[src/rtl/seg7_scan_driver.sv]
// Time-multiplexed driver for an 8-digit common-anode seven-segment display.
// Scans an 8-entry hex buffer one digit per slot with per-slot anti-ghost blanking.
module seg7_scan_driver #(
  parameter int unsigned SCAN_DIV  = 100000,
  parameter int unsigned BLANK_CYC = 1000
) (
  input  logic       clk,
  input  logic       rst_n,
  input  logic       wr_en,
  input  logic [2:0] wr_addr,
  input  logic [3:0] wr_data,
  input  logic [7:0] blank_mask,
  output logic [7:0] out_dis,
  output logic [6:0] out_num,
  output logic       frame_tick
);

  localparam int unsigned DivW = $clog2(SCAN_DIV);
  localparam logic [DivW-1:0] DivLast  = DivW'(SCAN_DIV - 1);
  localparam logic [DivW-1:0] BlankCyc = DivW'(BLANK_CYC);

  logic [3:0]      digit_q [8];
  logic [2:0]      idx_q, idx_d;
  logic [DivW-1:0] div_q, div_d;
  logic            wrap_q, wrap_d;
  logic [7:0]      dis_q, dis_d;
  logic [6:0]      num_q, num_d;
  logic            tick_q;
  logic            slot_last;
  logic            blanked;
  logic [3:0]      cur_val;

  always_comb begin
    slot_last = (div_q == DivLast);
    div_d     = slot_last ? '0 : div_q + DivW'(1);
    idx_d     = slot_last ? idx_q + 3'd1 : idx_q;
    wrap_d    = slot_last && (idx_q == 3'd7);
  end

  // Outputs are computed from the state currently held and registered at the next edge.
  always_comb begin
    cur_val = digit_q[idx_q];
    blanked = (div_q < BlankCyc) || blank_mask[idx_q];
    dis_d   = blanked ? 8'hFF : ~(8'b1000_0000 >> idx_q);
    case (cur_val)
      4'h0:    num_d = 7'b0000001;
      4'h1:    num_d = 7'b1001111;
      4'h2:    num_d = 7'b0010010;
      4'h3:    num_d = 7'b0000110;
      4'h4:    num_d = 7'b1001100;
      4'h5:    num_d = 7'b0100100;
      4'h6:    num_d = 7'b0100000;
      4'h7:    num_d = 7'b0001111;
      4'h8:    num_d = 7'b0000000;
      4'h9:    num_d = 7'b0000100;
      4'hA:    num_d = 7'b0001000;
      4'hB:    num_d = 7'b1100000;
      4'hC:    num_d = 7'b0110001;
      4'hD:    num_d = 7'b1000010;
      4'hE:    num_d = 7'b0110000;
      default: num_d = 7'b0111000;
    endcase
  end

  always_ff @(posedge clk) begin
    if (!rst_n) begin
      for (int i = 0; i < 8; i++) digit_q[i] <= 4'h0;
      idx_q  <= 3'd0;
      div_q  <= '0;
      wrap_q <= 1'b0;
      dis_q  <= 8'hFF;
      num_q  <= 7'b1111111;
      tick_q <= 1'b0;
    end else begin
      if (wr_en) digit_q[wr_addr] <= wr_data;
      idx_q  <= idx_d;
      div_q  <= div_d;
      wrap_q <= wrap_d;
      dis_q  <= dis_d;
      num_q  <= num_d;
      tick_q <= wrap_q;
    end
  end

  assign out_dis    = dis_q;
  assign out_num    = num_q;
  assign frame_tick = tick_q;

endmodule

[config.mk]
export PLATFORM = ihp-sg13g2
export DESIGN_NAME = seg7_scan_driver
export DESIGN_NICKNAME = d
export VERILOG_FILES = /design/src/rtl/seg7_scan_driver.sv
export SDC_FILE = /design/constraint.sdc
export NUM_CORES = 1
export LEC_CHECK = 0
export BUFFER_PORTS_ARGS = -buffer_cell sg13g2_buf_1
export CAP_MARGIN = 15
export CORE_MARGIN = 20
export CORE_UTILIZATION = 36
export CTS_CLUSTER_SIZE = 6
export DETAILED_ROUTE_END_ITERATION = 12
export GPL_TIMING_DRIVEN = 0
export SETUP_SLACK_MARGIN = 0.5
export SLEW_MARGIN = 20
export SYNTH_ARGS = -nofsm -noshare
export SYNTH_HDL_FRONTEND = slang
export SYNTH_SLANG_ARGS = --single-unit
[constraint.sdc]
create_clock -name clk -period 2.1 [get_ports clk]
set_input_delay 0.21 -clock clk [delete_from_list [all_inputs] [get_ports clk]]
set_output_delay 0.21 -clock clk [all_outputs]
set_load 0.01 [all_outputs]
# After elaboration in Yosys (flattened, before gate mapping)
# Memory sizes are Yosys's and may differ from the RTL's. A register that Yosys moved wholly into a read port is not among the register bits.
# Cells that the tools add are included.
[op_classes]
addsub = 2
order_cmp = 2
n_eq_ne = 2
shift = 1
mux = 11
bitwise_logic = 2
reduce_logical = 6
[op_table]
columns = ["op", "count"]
rows = [
  ["$add 17x1->17 const B", 1],
  ["$eq 17x17->1 const B", 1],
  ["$lt 17x10->1 const B", 1],
  ["$mux 3", 3],
  ["$not 8->8", 1],
  ["$shr 8x3->8 const A", 1],
  ["$mux 1", 6],
  ["$lt 3x4->1 const B", 1],
  ["$mux 4", 1],
  ["$reduce_or 2->1", 2],
  ["$reduce_or 4->1", 1],
  ["$add 3x1->3 const B", 1],
  ["$bmux 1 s3", 1],
  ["$eq 3x3->1 const B", 1],
  ["$logic_and 1x1->1", 1],
  ["$logic_not 1->1", 1],
  ["$logic_or 1x1->1", 1],
  ["$not 1->1", 1],
]
[word_totals]
register_bits = 30
ramBits = 32
rom_bits = 112
inputBits = 18
out_inout_bits = 16
wordCells = 33
mem_count = 2
[memory_table]
columns = ["memory", "words", "word_bits", "rd", "rd_clocked_by_memory_dff", "write_ports", "line", "rtl"]
rows = [
  ["(no name shown)", 16, 7, 1, 1, 0, "45", "case (cur_val)"],
  ["digit_q", 8, 4, 1, 1, 8, "22", "logic [3:0] digit_q [8];"],
]

# Longest topological paths before layout
# Gate-level depths: netlist (run 1).
[depth]
word_depth = 5
ltp_mapped = 7
depth_no_buf = 5

# Worst setup path before layout (run 1)
# No wires, ideal clock.
[synth_path]
path_kind = "flip-flop to flip-flop"
from = "register with a tool-made name"
to = "register num_q[5] (netlist: out_num[5])"
setup_time_ns = 0.117
arrival_time_ns = 1.013
t_required_ns = 1.983
setup_slack_ns = 0.970
stages_incl_launch_ff = 8
path_buffers = 2
period_less_slack_ns = 1.130
path_cell_list = "dfrbpq_1 -> buf_16 -> mux4_1 -> mux2_1 -> buf_4 -> nor2_2 -> xnor2_1 -> a21o_1"
[synth_lines]
columns = ["item", "line", "rtl"]
rows = [
  ["end, declared", "27", "logic [6:0] num_q, num_d;"],
]

# Final worst setup path (run 1)
[layout_path]
from = "register div_q[5]"
to = "register div_q[10]"
[layout_via]
elab_chain_len = 2
elab_cells_between_ends = 3
classes_between = "1 x add/sub; 1 x eq/ne; 1 x reduce/logical"
[layout_lines]
columns = ["item", "line", "rtl"]
rows = [
  ["start, declared", "24", "logic [DivW-1:0] div_q, div_d;"],
  ["start signal, assigned", "77", "div_q <= div_d;"],
  ["branches (longest 2 deep; another with $add 17x1->17)", "--", ""],
]
# Parallel ways; which one is timed is not known.
# A chain may end at the register's enable or synchronous reset.

==> results of run 1 <==
critical path, cell delays in order (launching register included):
cell      delay, ps
dfrbpq_1        210
or2_1           110
nor4_1          280
nand3_1         200
nand2_2         140
buf_8           110
buf_1           170
nor2_1           80
power by group:
group | internal, mW | switching [mW]
clock | 0.585 | 0.373
sequential | 1.86 | 0.00762
combinational | 0.0326 | 0.0627
synthesized netlist by cell type, drive strengths merged:
cell / instances
a21o: 2
a21oi: 6
and2: 8
and4: 2
buf: 18
dfrbpq: 72
inv: 12
mux2: 6
mux4: 9
nand2: 72
nand2b: 9
nand3: 16
nand3b: 1
nand4: 7
nor2: 34
nor2b: 5
nor3: 6
nor4: 3
o21ai: 38
or2: 4
or3: 2
tiehi: 1
xnor2: 13
xor2: 8
final timing paths:
kind,endpoint,slack [ps],cells after the start
setup / recovery,div_q[10],670,7
hold / removal,digit_q[0][3],130,3
setup reg to reg,div_q[10],670,7
hold reg to reg,frame_tick,270,1
cell type report:
cell class              count  area share, %
plain buffers              18          3.008
clock buffers              17          5.116
clock inverters             8         0.5685
inverters                  12         0.8527
multi-input cells         251          33.70
flip-flops and latches     72          46.04
tie cells                  72          6.821
repair buffers             41          3.884
logic make-up after synthesis:
| group | Yosys count | share of synthesized area (%) |
|---|---|---|
| xor gates and xnor gates | 21 | 4.754 |
| buffers and inverters | 30 | 4.612 |
| muxes | 15 | 7.046 |
| and+or+nand+nor | 169 | 21.84 |
| other | 1 | 0.1132 |
| AOI/OAI and AO/OA | 46 | 6.621 |
| DFF | 72 | 55.01 |
routing by layer:
layer   wire length, µm  up-vias
Metal1                -     1451
Metal2             5523     1142
Metal3             4503       35
Metal4              127        2
Metal5                1        -
through the flow:
stage	area [µm²]	setup slack [ps]
2_1_floorplan	6927	970.3
3_3_place_gp	7160	792.2
3_5_place_dp	7225	674.1
4_1_cts	7660	664.9
5_1_grt	7660	525.9
6_report	7660	673.5
flip-flops by register name, indices dropped and copies added, names as in the netlist, named ones only:
signal / flops
idx_q: 3
wrap_q: 1
out_dis: 8
out_num: 7
digit_q: 32
div_q: 17
frame_tick: 1
==> results by group, run 1 <==
Status
  • Status: finished, violations left
  • Failing checks: max-fanout violations

Timing
  • Setup_tns: 0 ps
  • Final setup viols: 0
  • Final hold violation count: 0
  • Slew headroom: 83.89%
  • Pins Over Slew Limit: 0
  • Pins over their fanout limit: 1
  • Slew @ Worst Pin: 404.0 ps
  • Period Utilization, post-route: 67.93%
  • Min cycle time layout: 1427 ps
  • Fmax: 701.0 MHz
  • RSZ-0062 raised after global routing: no
  • Worst Skew: 5.344 ps
  • Final hold slack: 133.4 ps

Clocking
  • Hold Buf Count CTS: 0
  • CTS Sinks: 72
  • Post-CTS setup buffer count: 0
  • Post-CTS sizing: 0
  • Maximum root-to-sink buffer count: 2
  • CTS buffer count: 17
  • Clock Tree Root: buf_4
  • Clock slew at reported path FFs: 30 ps
  • CTS tree: built
  • H-tree lvl count: 4
  • Worst skew pair latency: 340 ps

Global routing
  • Global-route wire length before repair: 16,560 µm
  • Largest net degree at the start of global routing: 17
  • Metal2 usage: 12.06%
  • Tot GR Track Use: 4.837%
  • Initial antenna violation count: 0
  • Vias in the first global route: 2,759
  • GRT overflow: 0
  • Grt peak-use layer: Metal2
  • Metal4 GRT Util: 0%
  • Metal3 Track Usage GR: 7.779%

Die
  • Core ar.: 17,090 µm²
  • Placement Rows: 34
  • Tap Count: 0
  • Die width: 173.5 µm
  • Total die area: 30,090 µm²
  • Initial Util: 37.52%
  • Die Height: 173.5 µm
  • # IOs: 34

Yosys
  • Library cells used by synthesis: 32
  • Mapped cell area: 6412 µm²
  • Mapped Avg Cell Area: 18.11 µm²
  • Total of flip-flops plus latches after synthesis: 72
  • Cell taking the most area after synthesis: dfrbpq_1
  • Mapped Cells: 354
  • Yosys warns: 1
  • Post-synthesis sequential area ratio: 55.01%
  • Synth top area share: 55.01%
  • Largest cells by area after synthesis: dfrbpq_1, nand2_1, o21ai_1

Power
  • Max VDD drop: 0.002716 V
  • Power density over the cells: 380.9 nW/µm²
  • Total power: 2.918 mW
  • Leak: 618.9 nW

Layout
  • Final core occ: 44.83%
  • Final #Nets: 503
  • Commonest non-fill, non-tap cells in the layout: dfrbpq_1, tiehi, nand2_1
  • Multi-input gate area: 2582 µm²
  • Fillers: 1,046
  • Register area: 3527 µm²
  • Fraction of layout cells with a size suffix above 1: 6.314%
  • Post-Layout Cell Count: 491
  • Antenna diode count: 0
  • Area Overhead vs Synth: 19.47%

Worst hold path
  • HP Start: wr_data[3]
  • Tightest Hold Check Type: in -> reg

Setup path
  • Crit Path Category: reg -> reg
  • CP arrival: 1640 ps
  • Startpoint types: flop
  • Crit Reg-Reg Startpoint: div_q[5]
  • CP startpoint: div_q[5]
  • Worst-path maximum fanout: 8
  • Worst Setup End Kind: flop
  • Critical Path RT: 2310 ps

Place
  • Placed Cells: 466
  • HPWL Detailed: 7781 µm
  • Port-buffer cells: 32
  • Gp weighted congestion: 0.5023

Routing
  • DRT iter0 DRCs: 82
  • Post-DR vias/cell: 5.356
  • Remaining antenna violation count: 0
  • Via count: 2,630
  • WL/cell: 20.68 µm
  • Remaining DRCs: 0
  • Routed WL: 10,160 µm
  • First-pass iteration count of the detailed router: 4

Flow run
  • Max Cap Viol: 0
No activity file was read; power rests on OpenSTA's default activity.
==> inputs of run 2 (changes only) <==
- clock period: 2.1 -> 1.3 ns (I/O delays scaled with it)
==> results by group, run 2 (synthesized netlist as in run 1, its figures left out) <==
Status
  • Status: finished, violations left
  • Failing checks: max-fanout violations

Routing
  • DRT Metal2 WL: 6204 µm (+12%)
  • DR WL Metal4: 180 µm (+42%)
  • Remaining DRCs: 0 (unchanged)
  • DRT iter0 DRCs: 90 (+9.8%)
  • Via count: 2,717 (+3.3%)
  • Remaining antenna violation count: 0 (unchanged)
  • Routed WL: 11,050 µm (+8.8%)
  • WL/cell: 20.81 µm (+0.62%)
  • Detail Route Metal3 WL: 4666 µm (+3.6%)
  • First-pass iteration count of the detailed router: 4 (unchanged)
  • Post-DR vias/cell: 5.117 (-4.5%)

Timing
  • Pins over their fanout limit: 1 (unchanged)
  • Fmax: 801.9 MHz (+14%)
  • Slew @ Worst Pin: 232.5 ps (-171.5 ps)
  • Min cycle time layout: 1247 ps (-179.6 ps)
  • Period Utilization, post-route: 95.92% (+28 points)
  • Final hold violation count: 0 (unchanged)
  • Pins Over Slew Limit: 0 (unchanged)
  • RSZ-0062 raised after global routing: yes
  • Worst Skew: 6.715 ps (+1.371 ps)
  • Slew headroom: 90.73% (+6.8 points)
  • Final setup viols: 0 (unchanged)
  • Setup_tns: 0 ps (unchanged)

Setup path
  • Worst-path maximum fanout: 7 (-1)
  • Startpoint types: flop
  • Family with the most delay on the worst path: multiplexers
  • CP arrival: 1450 ps (-190 ps)
  • WP depth: 8 (+1)
  • Cells along the critical path: buf_8, mux4_1, mux2_1, buf_8, buf_16, nand2b_2, mux2_1, o21ai_1
  • Critical Path RT: 1500 ps (-810 ps)
  • Worst path max stage delay: 210 ps (-70 ps)
  • CP max-delay cell: mux4_1
  • Worst Setup End Kind: flop
  • Crit Path Category: reg -> reg
  • Worst Reg-to-Reg Cells: 8 (+1)
  • Worst path bufs/invs: 3 (+1)

Worst hold path
  • Hold Crit Depth: 3 (unchanged)
  • Tightest Hold Check Type: in -> reg

Clocking
  • CTS Sinks: 72 (unchanged)
  • CTS buffer count: 17 (unchanged)
  • Worst skew pair latency: 340 ps (about the same)
  • Clock slew at reported path FFs: 30 ps (about the same)
  • H-tree lvl count: 4 (unchanged)
  • CTS tree: built
  • Maximum root-to-sink buffer count: 2 (unchanged)
  • Clock Tree Root: buf_4

Die
  • Core ar.: 17,090 µm² (unchanged)
  • Total die area: 30,090 µm² (unchanged)
  • # IOs: 34 (unchanged)
  • Die Height: 173.5 µm (unchanged)
  • Initial Util: 37.52% (unchanged)
  • Placement Rows: 34 (unchanged)
  • Die width: 173.5 µm (unchanged)
  • Tap Count: 0 (unchanged)

Global routing
  • Initial antenna violation count: 0 (unchanged)
  • Tot GR Track Use: 5.045% (+0.21 points)
  • Vias in the first global route: 2,708 (-1.8%)
  • GRT overflow: 0 (unchanged)
  • Largest net degree at the start of global routing: 17 (unchanged)
  • Global-route wire length before repair: 17,310 µm (+4.5%)

Layout
  • Antenna diode count: 0 (unchanged)
  • Fraction of layout cells with a size suffix above 1: 19.02% (+13 points)
  • Most common cell after layout, fill and taps aside: tiehi
  • Fillers: 973 (-7.0%)
  • Final #Nets: 537 (+6.8%)
  • Final Cell Area: 8479 µm² (+11%)
  • Area Overhead vs Synth: 32.23%
  • Largest Register: digit_q
  • Max FFs per register: 32 (unchanged)
  • Commonest non-fill, non-tap cells in the layout: tiehi, buf_1, nand2_1
  • Register area: 3547 µm² (+0.57%)
  • Multi-input gate area: 2749 µm² (+6.5%)

Power
  • Leak: 589.2 nW (-4.8%)
  • Max VDD drop: 0.02313 V (+750%)
  • Power density over the cells: 570.6 nW/µm² (+50%)
  • Total power: 4.838 mW (+66%)

Place
  • Port-buffer cells: 32 (unchanged)
  • Placed cell area: 7412 µm² (+2.6%)
  • Gp weighted congestion: 0.4996 (-0.54%)
  • HPWL Detailed: 7787 µm (about the same)

Flow run
  • Max Cap Viol: 0 (unchanged)
## run 2: through the flow
step,setup slack [ps],std cells,util [%],hold slack (ps)
2_1_floorplan,204.0,425,-,225.6
3_3_place_gp,115.1,457,42.99,254.1
3_5_place_dp,-130.8,466,43.37,262.8
4_1_cts,45.07,521,48.62,44.79
5_1_grt,2.222,531,49.62,48.89
6_report,53.04,531,49.62,55.31
## run 2: repair_timing
| action | CTS | global route |
|---|---|---|
| hold buffers | 0 | 0 |
| setup buffers | 24 | 10 |
| endpoints found under the setup margin | 55 | 48 |
| pin swaps | 24 | 16 |
| resized for setup | 37 | 14 |
## run 2: cell type report
type	count	area share, %
inverter	12	0.7918
sequential	72	41.84
multi-input combinational	251	32.42
timing repair buffer	75	9.309
buffer	18	3.831
clock buffer	23	5.136
clock inverter	8	0.5136
tie	72	6.163
## run 2: layer usage
| layer | share of wire [%] | GRT usage, % |
|---|---|---|
| Metal3 | 42 | 7.790 |
| Metal4 | 1.6 | 0 |
| Metal5 | 0 | 0 |
| Metal2 | 56 | 13.00 |
## run 2: path summary, 6_finish.rpt
| check | from | end | slack [ps] |
|---|---|---|---|
| setup / recovery | flop | out_num[6] | 50 |
| hold / removal | wr_data[3] | digit_q[2][3] | 60 |
| setup reg to reg | flop | out_num[6] | 50 |
| hold reg to reg | wrap_q | frame_tick | 270 |
## run 2: worst register-to-register path: cells and delay by family (launching register included)
kind,cells,stage delay [ps]
compound gates,1,90
mux,3,470
simple gates,1,120
buf+inv,3,240
flops,1,190
## run 2: power breakdown
group	total (mW)	switching (mW)	internal [mW]
registers	3.01	0.0104	3.00
clock network	1.62	0.626	0.997
logic	0.202	0.117	0.0850
==> inputs of run 3 (changes only) <==
--- a/config.mk
+++ b/config.mk
@@ -14,2 +14,3 @@
 export GPL_TIMING_DRIVEN = 0
+export PLACE_DENSITY = 0.6
 export SETUP_SLACK_MARGIN = 0.5
==> constraint.sdc (replaced) <==
create_clock -name clk -period 1.3 [get_ports clk]
set_input_delay 0 -clock clk [delete_from_list [all_inputs] [get_ports clk]]
set_output_delay 0 -clock clk [all_outputs]
set_load 0.01 [all_outputs]
==> results by group, run 3 (synthesized netlist as in run 1, its figures left out) <==
Die
  • Core ar.: 17,090 µm² (unchanged)
  • Placement Rows: 34 (unchanged)
  • Die width: 173.5 µm (unchanged)
  • Initial Util: 37.52% (unchanged)
  • Die Height: 173.5 µm (unchanged)
  • Total die area: 30,090 µm² (unchanged)
  • # IOs: 34 (unchanged)
  • Tap Count: 0 (unchanged)

Flow run
  • Max Cap Viol: 0 (unchanged)

Layout
  • Fraction of layout cells with a size suffix above 1: 19.78% (+0.76 points)
  • Fillers: 981 (+0.82%)
  • Final Cell Area: 8695 µm² (+2.5%)
  • Most common cell after layout, fill and taps aside: buf_1
  • Final core occ: 50.88% (+1.3 points)
  • Area Overhead vs Synth: 35.60%
  • Commonest non-fill, non-tap cells in the layout: buf_1, tiehi, nand2_1
  • Largest Register: digit_q
  • Antenna diode count: 0 (unchanged)
  • Max FFs per register: 32 (unchanged)
  • Final #Nets: 551 (+2.6%)

Clocking
  • CTS tree: built
  • Clock slew at reported path FFs: 30 ps (about the same)
  • H-tree lvl count: 4 (unchanged)
  • Clock Tree Root: buf_4
  • Worst skew pair latency: 330 ps (about the same)
  • Maximum root-to-sink buffer count: 2 (unchanged)
  • CTS Sinks: 72 (unchanged)
  • CTS buffer count: 17 (unchanged)

Timing
  • Slew @ Worst Pin: 224.1 ps (-8.375 ps)
  • Slew headroom: 91.06% (+0.33 points)
  • Pins Over Slew Limit: 0 (unchanged)
  • Period Utilization, post-route: 99.87% (+4.0 points)
  • Setup_tns: 0 ps (unchanged)
  • RSZ-0062 raised after global routing: yes
  • Final hold violation count: 0 (unchanged)
  • Min cycle time layout: 1298 ps (+51.36 ps)
  • Worst Skew: 4.206 ps (-2.509 ps)
  • Pins over their fanout limit: 1 (unchanged)
  • Final setup viols: 0 (unchanged)
  • Fmax: 770.2 MHz (-4.0%)

Setup path
  • Worst Setup End Kind: flop
  • Startpoint types: flop
  • Crit Path Category: reg -> reg
  • Critical Path RT: 1510 ps (about the same)
  • CP arrival: 1510 ps (+60 ps)
  • Worst-path maximum fanout: 6 (-1)

Routing
  • Remaining antenna violation count: 0 (unchanged)
  • First-pass iteration count of the detailed router: 4 (unchanged)
  • Via count: 2,808 (+3.3%)
  • DRT iter0 DRCs: 108 (+20%)
  • Routed WL: 11,230 µm (+1.7%)
  • Remaining DRCs: 0 (unchanged)
  • WL/cell: 20.58 µm (-1.1%)
  • Post-DR vias/cell: 5.143 (+0.51%)

Global routing
  • Global-route wire length before repair: 17,450 µm (+0.83%)
  • Tot GR Track Use: 5.133% (+0.088 points)
  • Vias in the first global route: 2,840 (+4.9%)
  • Initial antenna violation count: 0 (unchanged)
  • Largest net degree at the start of global routing: 17 (unchanged)
  • GRT overflow: 0 (unchanged)

Power
  • Max VDD drop: 0.005864 V (-75%)
  • Total power: 4.862 mW (+0.50%)
  • Leak: 575.0 nW (-2.4%)
  • Power density over the cells: 559.2 nW/µm² (-2.0%)

Status
  • Failing checks: max-fanout violations
  • Status: finished, violations left

Place
  • Port-buffer cells: 32 (unchanged)
  • Placed cell area: 7366 µm² (-0.61%)
  • Gp weighted congestion: 0.5051 (+1.1%)
  • HPWL Detailed: 7786 µm (about the same)

Worst hold path
  • Tightest Hold Check Type: in -> reg
[run 3: cell types whose count changed in the layout (fill, tap and decap cells not counted), moves of 2 or more]
cell / change
buf_2: +2
buf_8: -2
nor2_2: +2
dfrbpq_1: -6
nor2_1: -2
dlygate4sd3_1: +9
dfrbpq_2: +6
buf_1: +5
[run 3: layout make-up]
class,instances,area [µm²],share of cell area [%]
Clock inverter,8,43.55,0.5008
Tie cell,72,522.5,6.010
Sequential cell,72,3558,40.92
Buffer,18,290.3,3.339
Clock buffer,24,442.7,5.092
Timing Repair Buffer,89,1016,11.69
Multi-Input combinational cell,251,2756,31.70
Inverter,12,65.32,0.7513
[run 3: final timing paths]
kind / slack, ps / startpoint / endpoint / cells past startpoint
hold reg to reg: 260 / wrap_q / frame_tick / 1
setup / recovery: 2 / flop / out_num[0] / 9
setup reg to reg: 2 / flop / out_num[0] / 9
hold / removal: 20 / blank_mask[3] / out_dis[0] / 5
[run 3: worst max-delay path, stage by stage, from the launching register on]
cell      delay [ps]
dfrbpq_1         190
buf_8             80
mux4_1           210
mux2_1           140
buf_8             90
buf_16            70
nand2b_2         110
buf_2             90
mux2_1           130
a21oi_2           70
[run 3: per-stage QoR]
stage               hold slack, ps  setup slack, ps  cells
global placement             234.5            105.0    457
CTS                          5.550            11.86    528
finish                       22.20            1.681    546
global route                 19.36           -70.74    546
floorplan                    95.57            204.0    425
detailed placement           233.4           -133.6    466
[run 3: per-layer routing]
layer   track usage (%)  wire length (µm)  up-vias
Metal1                -                 -     1557
Metal2            12.91              6145     1210
Metal3            8.166              4911       41
Metal4                0               177        0
Metal5                0                 0        -
[run 3: timing repair]
item                                    4_1_cts  5_1_grt
pin swaps                                    25       11
gates resized for setup                      48       18
endpoints found under the setup margin       62       55
hold buffers                                  9        0
hold endpoints to repair                     38        0
setup buffers                                21       18
[run 3: report_power, final]
part	internal (mW)	total, mW	switching (mW)
clock network	1.01	1.63	0.624
registers	3.00	3.01	0.0100
logic	0.0986	0.220	0.121
